This design was run with modified .lib files in place of the original ASAP7 PDK's. Gate delays, capacitances and power were changed (see the excerpt below), so these are not the results of the original ASAP7. The PDK's .lef, .gds and wire RC files are unchanged.

<file path="config.mk">
export PLATFORM = asap7
export DESIGN_NAME = dual_bus_responder
export DESIGN_NICKNAME = d
export VERILOG_FILES = /design/src/rtl/dual_bus_pkg.sv /design/src/rtl/rise_det.sv /design/src/rtl/dual_bus_responder.sv
export SDC_FILE = /design/constraint.sdc
export NUM_CORES = 1
export LEC_CHECK = 0
export BC_NLDM_LIB_FILES = /design/modified/asap7sc7p5t_AO_RVT_FF_nldm_211120.lib /design/modified/asap7sc7p5t_INVBUF_RVT_FF_nldm_220122.lib /design/modified/asap7sc7p5t_OA_RVT_FF_nldm_211120.lib /design/modified/asap7sc7p5t_SIMPLE_RVT_FF_nldm_211120.lib /design/modified/asap7sc7p5t_SEQ_RVT_FF_nldm_220123.lib
export BUFFER_PORTS_ARGS = -buffer_cell BUFx2_ASAP7_75t_R
export CORE_MARGIN = 1
export CORE_UTILIZATION = 35
export CORNER = BC
export CTS_CLUSTER_DIAMETER = 15
export DETAILED_ROUTE_END_ITERATION = 8
export SLEW_MARGIN = 15
export SYNTH_ARGS = -nofsm -noshare
export SYNTH_HDL_FRONTEND = slang
export SYNTH_SLANG_ARGS = --single-unit
</file>
<file path="constraint.sdc">
# times in ps, capacitances in fF
create_clock -name clk -period 139 [get_ports clk]
set_clock_uncertainty 15 [all_clocks]
set_input_delay 41.7 -clock clk [delete_from_list [all_inputs] [get_ports clk]]
set_output_delay 41.7 -clock clk [all_outputs]
set_load 1 [all_outputs]
</file>
<file path="src/rtl/dual_bus_pkg.sv">
`default_nettype none
// ============================================================================
// Module   : dual_bus_pkg
// Purpose  : Shared types and limits for the dual-bus request responder.
// Revision : 1.0 - initial release
// ============================================================================
package dual_bus_pkg;

    localparam int ACK_DLY_MAX = 5;

    typedef enum logic [1:0] {
        IDLE = 2'd0,
        WAIT = 2'd1,
        ACK  = 2'd2,
        DONE = 2'd3
    } state_t;

    typedef enum logic {
        CH1 = 1'b0,
        CH2 = 1'b1
    } chan_t;

endpackage
`default_nettype wire

</file>
<file path="src/rtl/rise_det.sv">
`default_nettype none
// ============================================================================
// Module   : rise_det
// Purpose  : Registers a request level and flags its rising edge.
// Revision : 1.0 - initial release
// ============================================================================
module rise_det (
    input  logic clk,
    input  logic reset,
    input  logic i_req,
    output logic o_rise
);

    logic r_req_q;

    // Clearing on reset makes a request held across reset release count as new.
    always_ff @(posedge clk or negedge reset) begin
        if (!reset) begin
            r_req_q <= 1'b0;
        end else begin
            r_req_q <= i_req;
        end
    end

    assign o_rise = i_req & ~r_req_q;

endmodule
`default_nettype wire

</file>
<file path="src/rtl/dual_bus_responder.sv">
`default_nettype none
// ============================================================================
// Module   : dual_bus_responder
// Purpose  : Services one of two level-held request buses with a delayed ack.
//            Optional abort pulse output enabled by DUAL_BUS_ABORT_ERR_EN.
// Revision : 1.0 - initial release
// ============================================================================
module dual_bus_responder
    import dual_bus_pkg::*;
#(
    parameter int ACK_DLY = 2
) (
    input  logic clk,
    input  logic reset,
    input  logic bus_select,
    input  logic req1,
    input  logic req2,
    output logic ack1,
    output logic ack2,
    output logic busy,
    output logic done
`ifdef DUAL_BUS_ABORT_ERR_EN
    ,
    output logic err
`endif
);

    generate
        if (ACK_DLY < 0 || ACK_DLY > ACK_DLY_MAX) begin : g_ack_dly_check
            $fatal(1, "dual_bus_responder: ACK_DLY out of range 0..ACK_DLY_MAX");
        end
    endgenerate

    localparam logic [2:0] c_ack_dly = 3'(ACK_DLY);

    logic       w_rise1;
    logic       w_rise2;
    logic       w_req_ch;
    state_t     r_state;
    chan_t      r_ch;
    logic [2:0] r_cnt;
    logic       r_ack1;
    logic       r_ack2;
    logic       r_busy;
    logic       r_done;
`ifdef DUAL_BUS_ABORT_ERR_EN
    logic       r_err;
`endif

    rise_det u_rise1 (
        .clk    (clk),
        .reset  (reset),
        .i_req  (req1),
        .o_rise (w_rise1)
    );

    rise_det u_rise2 (
        .clk    (clk),
        .reset  (reset),
        .i_req  (req2),
        .o_rise (w_rise2)
    );

    assign w_req_ch = (r_ch == CH1) ? req1 : req2;

    always_ff @(posedge clk or negedge reset) begin
        if (!reset) begin
            r_state <= IDLE;
            r_ch    <= CH1;
            r_cnt   <= 3'd0;
            r_ack1  <= 1'b0;
            r_ack2  <= 1'b0;
            r_busy  <= 1'b0;
            r_done  <= 1'b0;
`ifdef DUAL_BUS_ABORT_ERR_EN
            r_err   <= 1'b0;
`endif
        end else begin
            r_done <= 1'b0;
`ifdef DUAL_BUS_ABORT_ERR_EN
            r_err  <= 1'b0;
`endif
            case (r_state)
                IDLE: begin
                    // Only the selected bus may start a transaction; the other rise is dropped.
                    if (!bus_select && w_rise1) begin
                        r_state <= WAIT;
                        r_ch    <= CH1;
                        r_cnt   <= c_ack_dly;
                        r_busy  <= 1'b1;
                    end else if (bus_select && w_rise2) begin
                        r_state <= WAIT;
                        r_ch    <= CH2;
                        r_cnt   <= c_ack_dly;
                        r_busy  <= 1'b1;
                    end
                end
                WAIT: begin
                    if (!w_req_ch) begin
                        r_state <= IDLE;
                        r_busy  <= 1'b0;
`ifdef DUAL_BUS_ABORT_ERR_EN
                        r_err   <= 1'b1;
`endif
                    end else if (r_cnt == 3'd0) begin
                        r_state <= ACK;
                        r_ack1  <= (r_ch == CH1);
                        r_ack2  <= (r_ch == CH2);
                    end else begin
                        r_cnt <= r_cnt - 3'd1;
                    end
                end
                ACK: begin
                    if (!w_req_ch) begin
                        r_state <= DONE;
                        r_ack1  <= 1'b0;
                        r_ack2  <= 1'b0;
                        r_done  <= 1'b1;
                    end
                end
                DONE: begin
                    r_state <= IDLE;
                    r_busy  <= 1'b0;
                end
                default: begin
                    r_state <= IDLE;
                    r_ack1  <= 1'b0;
                    r_ack2  <= 1'b0;
                    r_busy  <= 1'b0;
                end
            endcase
        end
    end

    assign ack1 = r_ack1;
    assign ack2 = r_ack2;
    assign busy = r_busy;
    assign done = r_done;
`ifdef DUAL_BUS_ABORT_ERR_EN
    assign err  = r_err;
`endif

endmodule
`default_nettype wire

</file>
<file path="asap7_excerpts/config.mk">
# Some lines of asap7/config.mk
# A value set with ?= is a default, which the design's own settings replace.
export DONT_USE_CELLS          = *x1p*_ASAP7* *xp*_ASAP7*
export DONT_USE_CELLS          += SDF* ICG*
export PLACE_DENSITY ?= 0.60
export MIN_ROUTING_LAYER       ?= M2
export MIN_CLK_ROUTING_LAYER   ?= M4
export MAX_ROUTING_LAYER       ?= M7
</file>
<file path="asap7_excerpts/tech.lef">
# Some lines of asap7/lef/asap7_tech_1x_201209.lef
LAYER M1
  TYPE ROUTING ;
  DIRECTION VERTICAL ;
  PITCH 0.036 ;
  WIDTH 0.018 ;
END M1
LAYER M2
  TYPE ROUTING ;
  DIRECTION HORIZONTAL ;
  WIDTH 0.018 ;
  PITCH 0.045 0.036 ;
END M2
LAYER M3
  TYPE ROUTING ;
  DIRECTION VERTICAL ;
  PITCH 0.036 ;
  WIDTH 0.018 ;
END M3
LAYER M4
  TYPE ROUTING ;
  DIRECTION HORIZONTAL ;
  PITCH 0.048 ;
  WIDTH 0.024 ;
END M4
LAYER M5
  TYPE ROUTING ;
  DIRECTION VERTICAL ;
  PITCH 0.048 ;
  WIDTH 0.024 ;
END M5
LAYER M6
  TYPE ROUTING ;
  DIRECTION HORIZONTAL ;
  PITCH 0.064 ;
  WIDTH 0.032 ;
END M6
LAYER M7
  TYPE ROUTING ;
  DIRECTION VERTICAL ;
  PITCH 0.064 ;
  WIDTH 0.032 ;
  TYPE ROUTING ;
  DIRECTION VERTICAL ;
END M7
# Some lines of asap7/lef/asap7sc7p5t_28_R_1x_220121a.lef
SITE asap7sc7p5t
  CLASS CORE ;
  SIZE 0.054 BY 0.270 ;
END asap7sc7p5t
</file>
<file path="asap7_excerpts/setRC.tcl">
# Some lines of asap7/setRC.tcl
# kohm/um and fF/um, for estimates until the routed wires are extracted.
set_layer_rc -layer M2 -resistance 4.62311E-02 -capacitance 1.84542E-01
set_layer_rc -layer M3 -resistance 3.63251E-02 -capacitance 1.53955E-01
set_layer_rc -layer M4 -resistance 2.03083E-02 -capacitance 1.89434E-01
set_layer_rc -layer M5 -resistance 1.93005E-02 -capacitance 1.71593E-01
set_layer_rc -layer M6 -resistance 1.18619E-02 -capacitance 1.76146E-01
set_layer_rc -layer M7 -resistance 1.25311E-02 -capacitance 1.47030E-01
set_wire_rc -signal -resistance 3.23151E-02 -capacitance 1.73323E-01
set_wire_rc -clock -resistance 5.13971E-02 -capacitance 1.44549E-01
</file>
<file path="asap7_excerpts/modified/cells.lib">
/* modified .lib (not the original values) */
/* An excerpt, not the whole library; the values are the modified ones that the flow read. Cells:
   for some kinds of gate, the type with the most total area after synthesis. Some cells of the
   worst setup path after layout are included. Delay tables are given for some arcs of that path,
   cut to the rows and columns near its slews and loads. Of an arc's conditions, only those that set
   its delay on the path are kept. Further tables are examples, with their first few index points
   only. All files have the units and conditions of the first. Everything else is left out. */
/* /design/modified/asap7sc7p5t_AO_RVT_FF_nldm_211120.lib (modified) */
library (asap7sc7p5t_AO_RVT_FF_nldm_211120) {
  delay_model : table_lookup;
  capacitive_load_unit (1,ff);
  leakage_power_unit : "1pW";
  time_unit : "1ps";
  voltage_unit : "1V";
  nom_voltage : 0.77;
  lu_table_template (delay_template_7x7_x1) {
    variable_1 : input_net_transition;
    variable_2 : total_output_net_capacitance;
  }
  power_lut_template (power_template_7x7_x1) {
    variable_1 : input_transition_time;
    variable_2 : total_output_net_capacitance;
  }
  cell (AO32x1_ASAP7_75t_R) {
    area : 0.11664;
    pin (Y) {
      direction : output;
      function : "(A1 * A2 * A3) + (B1 * B2)";
      timing () {
        related_pin : "A3";
        timing_sense : positive_unate;
        timing_type : combinational;
        when : "(A1 * A2 * B1 * !B2)";
        cell_fall (delay_template_7x7_x1) {
          index_1 ("5, 10, 20");
          index_2 ("2.88, 5.76");
          values ( \
            "22.99, 28.8505", \
            "23.9647, 29.8278", \
            "25.9103, 31.7841" \
          );
        }
      }
    }
    pin (A1) {
      direction : input;
      capacitance : 0.533696;
      rise_capacitance : 0.528992;
      fall_capacitance : 0.533696;
    }
    pin (A2) {
      direction : input;
      capacitance : 0.450948;
      rise_capacitance : 0.450948;
      fall_capacitance : 0.447732;
    }
    pin (A3) {
      direction : input;
      capacitance : 0.49675;
      rise_capacitance : 0.49675;
      fall_capacitance : 0.493279;
    }
    pin (B1) {
      direction : input;
      capacitance : 0.466473;
      rise_capacitance : 0.465753;
      fall_capacitance : 0.466473;
    }
    pin (B2) {
      direction : input;
      capacitance : 0.425365;
      rise_capacitance : 0.425365;
      fall_capacitance : 0.420437;
    }
  }
  cell (AOI21x1_ASAP7_75t_R) {
    area : 0.11664;
    leakage_power () {
      value : 118.765;
    }
    pin (Y) {
      direction : output;
      function : "(!A1 * !B) + (!A2 * !B)";
      internal_power () {
        related_pin : "B";
        when : "(!A1 * !A2)";
        rise_power (power_template_7x7_x1) {
          index_1 ("5, 10, 20");
          index_2 ("0.36, 0.72");
          values ( \
            "0.34104, 0.346061", \
            "0.335301, 0.338086", \
            "0.339758, 0.340754" \
          );
        }
      }
    }
    pin (A1) {
      direction : input;
      capacitance : 1.1902;
      rise_capacitance : 1.17435;
      fall_capacitance : 1.1902;
    }
    pin (A2) {
      direction : input;
      capacitance : 1.04618;
      rise_capacitance : 1.04529;
      fall_capacitance : 1.04618;
    }
    pin (B) {
      direction : input;
      capacitance : 1.19196;
      rise_capacitance : 1.19196;
      fall_capacitance : 1.18956;
    }
  }
}
/* /design/modified/asap7sc7p5t_INVBUF_RVT_FF_nldm_220122.lib (modified) */
library (asap7sc7p5t_INVBUF_RVT_FF_nldm_211120) {
  lu_table_template (delay_template_7x7_x1) {
    variable_1 : input_net_transition;
    variable_2 : total_output_net_capacitance;
  }
  cell (INVx1_ASAP7_75t_R) {
    area : 0.04374;
    leakage_power () {
      value : 35.8778;
    }
    pin (Y) {
      direction : output;
      function : "!A";
    }
    pin (A) {
      direction : input;
      capacitance : 0.635856;
      rise_capacitance : 0.635821;
      fall_capacitance : 0.635856;
    }
  }
  cell (INVx2_ASAP7_75t_R) {
    area : 0.05832;
    pin (Y) {
      direction : output;
      function : "!A";
      timing () {
        related_pin : "A";
        timing_sense : negative_unate;
        timing_type : combinational;
        cell_fall (delay_template_7x7_x1) {
          index_1 ("10, 20, 40");
          index_2 ("1.44, 2.88");
          values ( \
            "4.47112, 6.16021", \
            "5.62227, 7.87652", \
            "7.05578, 10.1022" \
          );
        }
      }
    }
    pin (A) {
      direction : input;
      capacitance : 1.22802;
      rise_capacitance : 1.22713;
      fall_capacitance : 1.22802;
    }
  }
}
/* /design/modified/asap7sc7p5t_OA_RVT_FF_nldm_211120.lib (modified) */
library (asap7sc7p5t_OA_RVT_FF_nldm_211120) {
  lu_table_template (delay_template_7x7_x1) {
    variable_1 : input_net_transition;
    variable_2 : total_output_net_capacitance;
  }
  cell (OA211x2_ASAP7_75t_R) {
    area : 0.11664;
    leakage_power () {
      value : 90.0934;
    }
    pin (Y) {
      direction : output;
      function : "(A1 * B * C) + (A2 * B * C)";
      timing () {
        related_pin : "A1";
        timing_sense : positive_unate;
        timing_type : combinational;
        cell_fall (delay_template_7x7_x1) {
          index_1 ("10, 20");
          index_2 ("1.44, 2.88");
          values ( \
            "23.1482, 25.9179", \
            "25.2819, 28.0349" \
          );
        }
      }
    }
    pin (A1) {
      direction : input;
      capacitance : 0.616929;
      rise_capacitance : 0.611768;
      fall_capacitance : 0.616929;
    }
    pin (A2) {
      direction : input;
      capacitance : 0.650278;
      rise_capacitance : 0.649876;
      fall_capacitance : 0.650278;
    }
    pin (B) {
      direction : input;
      capacitance : 0.498199;
      rise_capacitance : 0.498199;
      fall_capacitance : 0.490532;
    }
    pin (C) {
      direction : input;
      capacitance : 0.509878;
      rise_capacitance : 0.509878;
      fall_capacitance : 0.500622;
    }
  }
}
/* /design/modified/asap7sc7p5t_SIMPLE_RVT_FF_nldm_211120.lib (modified) */
library (asap7sc7p5t_SIMPLE_RVT_FF_nldm_250407) {
  lu_table_template (delay_template_7x7) {
    variable_1 : input_net_transition;
    variable_2 : total_output_net_capacitance;
  }
  power_lut_template (power_template_7x7) {
    variable_1 : input_transition_time;
    variable_2 : total_output_net_capacitance;
  }
  cell (AND2x2_ASAP7_75t_R) {
    area : 0.08748;
    cell_leakage_power : 77.6811;
    leakage_power () {
      value : 77.6811;
    }
    pin (Y) {
      direction : output;
      function : "(A * B)";
      timing () {
        related_pin : "A";
        timing_sense : positive_unate;
        timing_type : combinational;
        cell_rise (delay_template_7x7) {
          index_1 ("5, 10");
          index_2 ("1.44, 2.88");
          values ( \
            "10.9948, 12.8775", \
            "11.7287, 13.6096" \
          );
        }
      }
      internal_power () {
        related_pin : "B";
        rise_power (power_template_7x7) {
          index_1 ("5, 10, 20");
          index_2 ("1.44, 2.88");
          values ( \
            "0.583249, 0.602726", \
            "0.574429, 0.591454", \
            "0.563331, 0.573861" \
          );
        }
      }
    }
    pin (A) {
      direction : input;
      capacitance : 0.723875;
      rise_capacitance : 0.723875;
      fall_capacitance : 0.709422;
    }
    pin (B) {
      direction : input;
      capacitance : 0.738574;
      rise_capacitance : 0.737458;
      fall_capacitance : 0.738574;
    }
  }
  cell (NAND2x1_ASAP7_75t_R) {
    area : 0.08748;
    cell_leakage_power : 100.771;
    leakage_power () {
      value : 100.771;
    }
    pin (Y) {
      direction : output;
      function : "(!A) + (!B)";
      timing () {
        related_pin : "A";
        timing_sense : negative_unate;
        timing_type : combinational;
        cell_rise (delay_template_7x7) {
          index_1 ("5, 10, 20");
          index_2 ("0.72, 1.44, 2.88");
          values ( \
            "5.35091, 6.73247, 9.41802", \
            "6.48185, 7.87166, 10.5755", \
            "8.48307, 10.1367, 12.9472" \
          );
        }
      }
    }
    pin (A) {
      direction : input;
      capacitance : 1.18688;
      rise_capacitance : 1.18688;
      fall_capacitance : 1.14984;
    }
    pin (B) {
      direction : input;
      capacitance : 1.1886;
      rise_capacitance : 1.18683;
      fall_capacitance : 1.1886;
    }
  }
  cell (NOR2x1_ASAP7_75t_R) {
    area : 0.08748;
    cell_leakage_power : 49.5427;
    leakage_power () {
      value : 49.5427;
    }
    pin (Y) {
      direction : output;
      function : "(!A * !B)";
      timing () {
        related_pin : "A";
        timing_sense : negative_unate;
        timing_type : combinational;
        cell_rise (delay_template_7x7) {
          index_1 ("5, 10");
          index_2 ("0.72, 1.44, 2.88");
          values ( \
            "3.63815, 4.65107, 6.63221", \
            "4.29164, 5.33689, 7.32794" \
          );
        }
      }
    }
    pin (A) {
      direction : input;
      capacitance : 1.30733;
      rise_capacitance : 1.2633;
      fall_capacitance : 1.30733;
    }
    pin (B) {
      direction : input;
      capacitance : 1.32503;
      rise_capacitance : 1.32503;
      fall_capacitance : 1.32268;
    }
  }
  cell (OR3x1_ASAP7_75t_R) {
    area : 0.08748;
    cell_leakage_power : 82.2716;
    leakage_power () {
      value : 82.2716;
    }
    pin (Y) {
      direction : output;
      function : "(A) + (B) + (C)";
      timing () {
        related_pin : "C";
        timing_sense : positive_unate;
        timing_type : combinational;
        cell_fall (delay_template_7x7) {
          index_1 ("5, 10");
          index_2 ("1.44, 2.88");
          values ( \
            "20.3068, 24.1828", \
            "21.1107, 24.9857" \
          );
        }
      }
    }
    pin (A) {
      direction : input;
      capacitance : 0.581789;
      rise_capacitance : 0.581789;
      fall_capacitance : 0.580696;
    }
    pin (B) {
      direction : input;
      capacitance : 0.545736;
      rise_capacitance : 0.535299;
      fall_capacitance : 0.545736;
    }
    pin (C) {
      direction : input;
      capacitance : 0.575179;
      rise_capacitance : 0.563515;
      fall_capacitance : 0.575179;
    }
  }
  cell (TIEHIx1_ASAP7_75t_R) {
    area : 0.04374;
    cell_leakage_power : 0.882143;
    leakage_power () {
      value : 0.882143;
    }
    pin (H) {
      direction : output;
      function : "1";
    }
  }
}
/* /design/modified/asap7sc7p5t_SEQ_RVT_FF_nldm_220123.lib (modified) */
library (asap7sc7p5t_SEQ_RVT_FF_nldm_220123) {
  lu_table_template (delay_template_7x7) {
    variable_1 : input_net_transition;
    variable_2 : total_output_net_capacitance;
  }
  power_lut_template (passive_power_template_7x1) {
    variable_1 : input_transition_time;
  }
  cell (DFFASRHQNx1_ASAP7_75t_R) {
    area : 0.37908;
    leakage_power () {
      value : 171.604;
    }
    pin (QN) {
      direction : output;
      function : "IQN";
      timing () {
        related_pin : "CLK";
        timing_sense : non_unate;
        timing_type : rising_edge;
        cell_rise (delay_template_7x7) {
          index_1 ("10, 20");
          index_2 ("2.88, 5.76");
          values ( \
            "36.3534, 43.7071", \
            "38.4112, 45.7673" \
          );
        }
      }
    }
    pin (CLK) {
      direction : input;
      capacitance : 0.608814;
      rise_capacitance : 0.608814;
      fall_capacitance : 0.608579;
      internal_power () {
        when : "(!D * !RESETN * !SETN * !QN)";
        rise_power (passive_power_template_7x1) {
          index_1 ("5, 10");
          values ( \
            "0.270945, 0.267025" \
          );
        }
      }
    }
    pin (D) {
      direction : input;
      capacitance : 0.754349;
      rise_capacitance : 0.754349;
      fall_capacitance : 0.750818;
    }
    pin (RESETN) {
      direction : input;
      capacitance : 0.97152;
      rise_capacitance : 0.97152;
      fall_capacitance : 0.968367;
    }
    pin (SETN) {
      direction : input;
      capacitance : 1.409;
      rise_capacitance : 1.40615;
      fall_capacitance : 1.409;
    }
    ff (IQN,IQNN) {
      clear : "!SETN";
      clocked_on : "CLK";
      next_state : "!D";
      preset : "!RESETN";
    }
  }
}
</file>
Results with the modified .lib:
======== Use of the excerpt's cells after synthesis ========
cells by type
  cell type                      number  total area (um^2)
  DFFASRHQNx1                    12      4.549
  AOI21x1                        5       0.583
  AND2x2                         6       0.525
  INVx1                          10      0.437
  AO32x1                         3       0.350
  OR3x1                          4       0.350
  NAND2x1                        2       0.175
  OA211x2                        1       0.117
  NOR2x1                         1       0.087
  INVx2                          1       0.058
  TIEHIx1                        1       0.044
  types not in the excerpt (10)  16      1.677
  total                          62      8.952

======== Worst setup path after layout, arc by arc ========
Loads are pin plus wire capacitance. Wire resistance can move a delay away from a plain table lookup.
launch
  path kind ............................... flip-flop to flip-flop
  clock arrival at the launching flip-flop .. 24.7 ps
arc by arc
  cell type    timing arc  edge in and out  wire delay to the input (ps)  slew at the input (ps)  load (fF)  cell delay (ps)  output arrival (ps)
  DFFASRHQNx1  CLK->QN     rise->rise       0.0                           13.8                    3.71       39.0             63.7
  INVx2        A->Y        rise->fall       0.5                           25.3                    2.18       7.2              71.4
  OR3x1        C->Y        fall->fall       0.2                           9.2                     2.15       22.8             94.5
  AO32x1       A3->Y       fall->fall       0.1                           14.6                    3.31       25.6             120.2
  OA211x2      A1->Y       fall->fall       0.3                           17.5                    0.83       23.6             144.0
end of the path
  data arrival time ....................... 144.0 ps
  data required time ...................... 146.5 ps
  path slack .............................. 2.5 ps

Results with the modified .lib:
==> results_dict.tcl <==
set metrics [dict create \
    required_ps 147 \
    cts_buffers 3 \
    drtIter0Drc 4 \
    status "complete, no violations" \
    p_total_mw 0.554 \
    clock_sinks 12 \
    routabilityCongestion 0.459 \
    endpoint_kind "register" \
    ios 9 \
    ys_types 21 \
    detail_route.first_pass.iterations 2 \
    place_area_um2 11.8 \
    setup-tns-final_ps 0 \
    slew_violations 0 \
    ys_warn_count 1 \
    dp_hpwl_um 129 \
    synth_seq_cells 12 \
    die_h_um 7.06 \
    cts_setup_buffers 0 \
    final_core_util 0.492 \
    start_kind "register" \
    slowest_delay_ps 39 \
    syn_area_um2 8.95 \
    post_drt_wl_per_cell_um 1.22 \
    syn_to_final_growth_pct 34.0 \
    period_needed_ps 137 \
    route.vias.total 647 \
    grt_pass1_wl_um 260 \
    grt_max_degree 13 \
    drive_above_1_share 0.337 \
    layout.nets 99 \
    ir_worst_vdd_mv 12.5 \
    ant_nets 0 \
    synthFlopType "DFFASRHQNx1" \
    cts_tree "built" \
    die-area_um2 49.8 \
    rrSetupSlack_ps 2 \
    cts_buffer_depth 2 \
    critPathMaxFanout 4 \
    core_region_area_um2 24.4 \
    powerDensity_nw_per_um2 46200 \
    path_clk_slew_ps 14 \
    hold_path_class "in -> reg" \
    final_hold_viol_count 0 \
    async_flop_share 1.00 \
    max_slew.worst_pin.slew_ps 37.7 \
    drt-vias-per-instance 5.05 \
    avgSynthCellArea_um2 0.144 \
    final_area_um2 12.0 \
    routed_wl_um 156 \
    grt_overflow 0 \
    cts_resized 0 \
    grt_setup_unrepaired "false" \
    seq_area_frac_synth 0.508 \
    grt_usage 0.0422 \
    initial_core_util 0.367 \
    cp.arrival_ps 144 \
    finalSetupViolations 0 \
    netlist_instances 62 \
    criticalPathCategory "reg -> reg" \
    fmax_mhz 7330 \
    rows 18 \
    leakagePower_nw 5.57 \
    drc 0 \
    drv_cap 0 \
    htree_num_levels 1 \
    antennaDiodeCount 0 \
    crit_chain "INVx2, OR3x1, AO32x1, OA211x2" \
    io_buffers 8 \
    crit_path_top_delay_cell "DFFASRHQNx1" \
    grt_pass1_vias 640 \
    final_cell_mix "DFFASRHQNx1, TIEHIx1, BUFx2" \
    clock_latency_ps 25 \
    ctsHoldBuffers 0 \
    die_width_um 7.06 \
    ctsRootBufferMaster "BUFx2" \
    relSlewSlack 0.882 \
    hold-worst-slack_ps 4.39 \
    fin_crit_sh 0.982 \
]
==> synth_stat cells (all sizes together) (2+ instances only) <==
cell,count,area [µm²]
AOI21,5,0.583
DFFASRHQN,12,4.55
AO21,4,0.350
INV,11,0.496
AND2,7,0.671
AO32,3,0.350
AO22,2,0.262
AND4,3,0.306
NAND2,2,0.175
OR3,4,0.350
==> final timing paths <==
path,cells past startpoint,startpoint,endpoint
worst max-delay path,4,r_cnt[1]$_DFFE_PN0P_,r_cnt[1]$_DFFE_PN0P_
worst min-delay path,1,req2,u_rise2.r_req_q$_DFF_PN0_
worst max register to register,4,r_cnt[1]$_DFFE_PN0P_,r_cnt[1]$_DFFE_PN0P_
worst min register to register,1,r_cnt[2]$_DFFE_PN0P_,r_cnt[2]$_DFFE_PN0P_
max in group asynchronous,1,reset,r_cnt[1]$_DFFE_PN0P_
min in group asynchronous,1,reset,done$_DFF_PN0_
==> critical path, delay by kind of cell (launching register included) <==
| kind | cells | cell delay, ps |
|---|---|---|
| and+or+nand+nor | 1 | 23 |
| buffers and inverters | 1 | 7 |
| DFF | 1 | 39 |
| AOI/OAI and AO/OA | 2 | 49 |
==> per-layer routing <==
metal  share of wire  track usage  routed length, µm
M4             0.032       0.0134                  5
M6                 0            0                  0
M2              0.42       0.0870                 66
M7                 0            0                  0
M5             0.045       0.0230                  7
M3              0.49       0.0842                 76
==> stage by stage <==
step / std cells / setup slack, ps
5_1_grt: 128 / 0.0947
6_report: 128 / 2.49
3_3_place_gp: 125 / -8.10
3_5_place_dp: 125 / -8.55
2_1_floorplan: 73 / 0.261
4_1_cts: 128 / 2.96
==> flip-flops by register name, indices dropped and copies added (netlist names) <==
register,count
busy,1
done,1
u_rise1.r_req_q,1
ack1,1
r_cnt,3
u_rise2.r_req_q,1
r_ch,1
r_state,2
ack2,1
==> cells by family (layout without fill, tap and decap cells) <==
| logic type | after synthesis | in the layout | synth area share |
|---|---|---|---|
| other | 1 | 12 | 0.00489 |
| flip-flops | 12 | 12 | 0.508 |
| buffers and inverters | 11 | 30 | 0.0554 |
| AO/OA/AOI/OAI | 17 | 17 | 0.210 |
| AND/OR/NAND/NOR | 21 | 21 | 0.221 |
==> area by class of cell <==
| class | instances | area, µm² |
|---|---|---|
| Fill cell | 133 | 12.4 |
| Sequential cell | 12 | 4.55 |
| Multi-Input combinational cell | 38 | 3.86 |
| Timing Repair Buffer | 16 | 1.28 |
| Tap cell | 36 | 1.05 |
| Tie cell | 12 | 0.525 |
| Inverter | 11 | 0.510 |
| Clock buffer | 3 | 0.219 |
==> report_power, final <==
| part | internal (mW) | total, mW | switching, mW |
|---|---|---|---|
| logic | 0.146 | 0.305 | 0.159 |
| clock network | 0.0221 | 0.0694 | 0.0473 |
| registers | 0.141 | 0.179 | 0.0384 |
| total | 0.309 | 0.554 | 0.245 |
No activity file was read; power rests on OpenSTA's default activity.
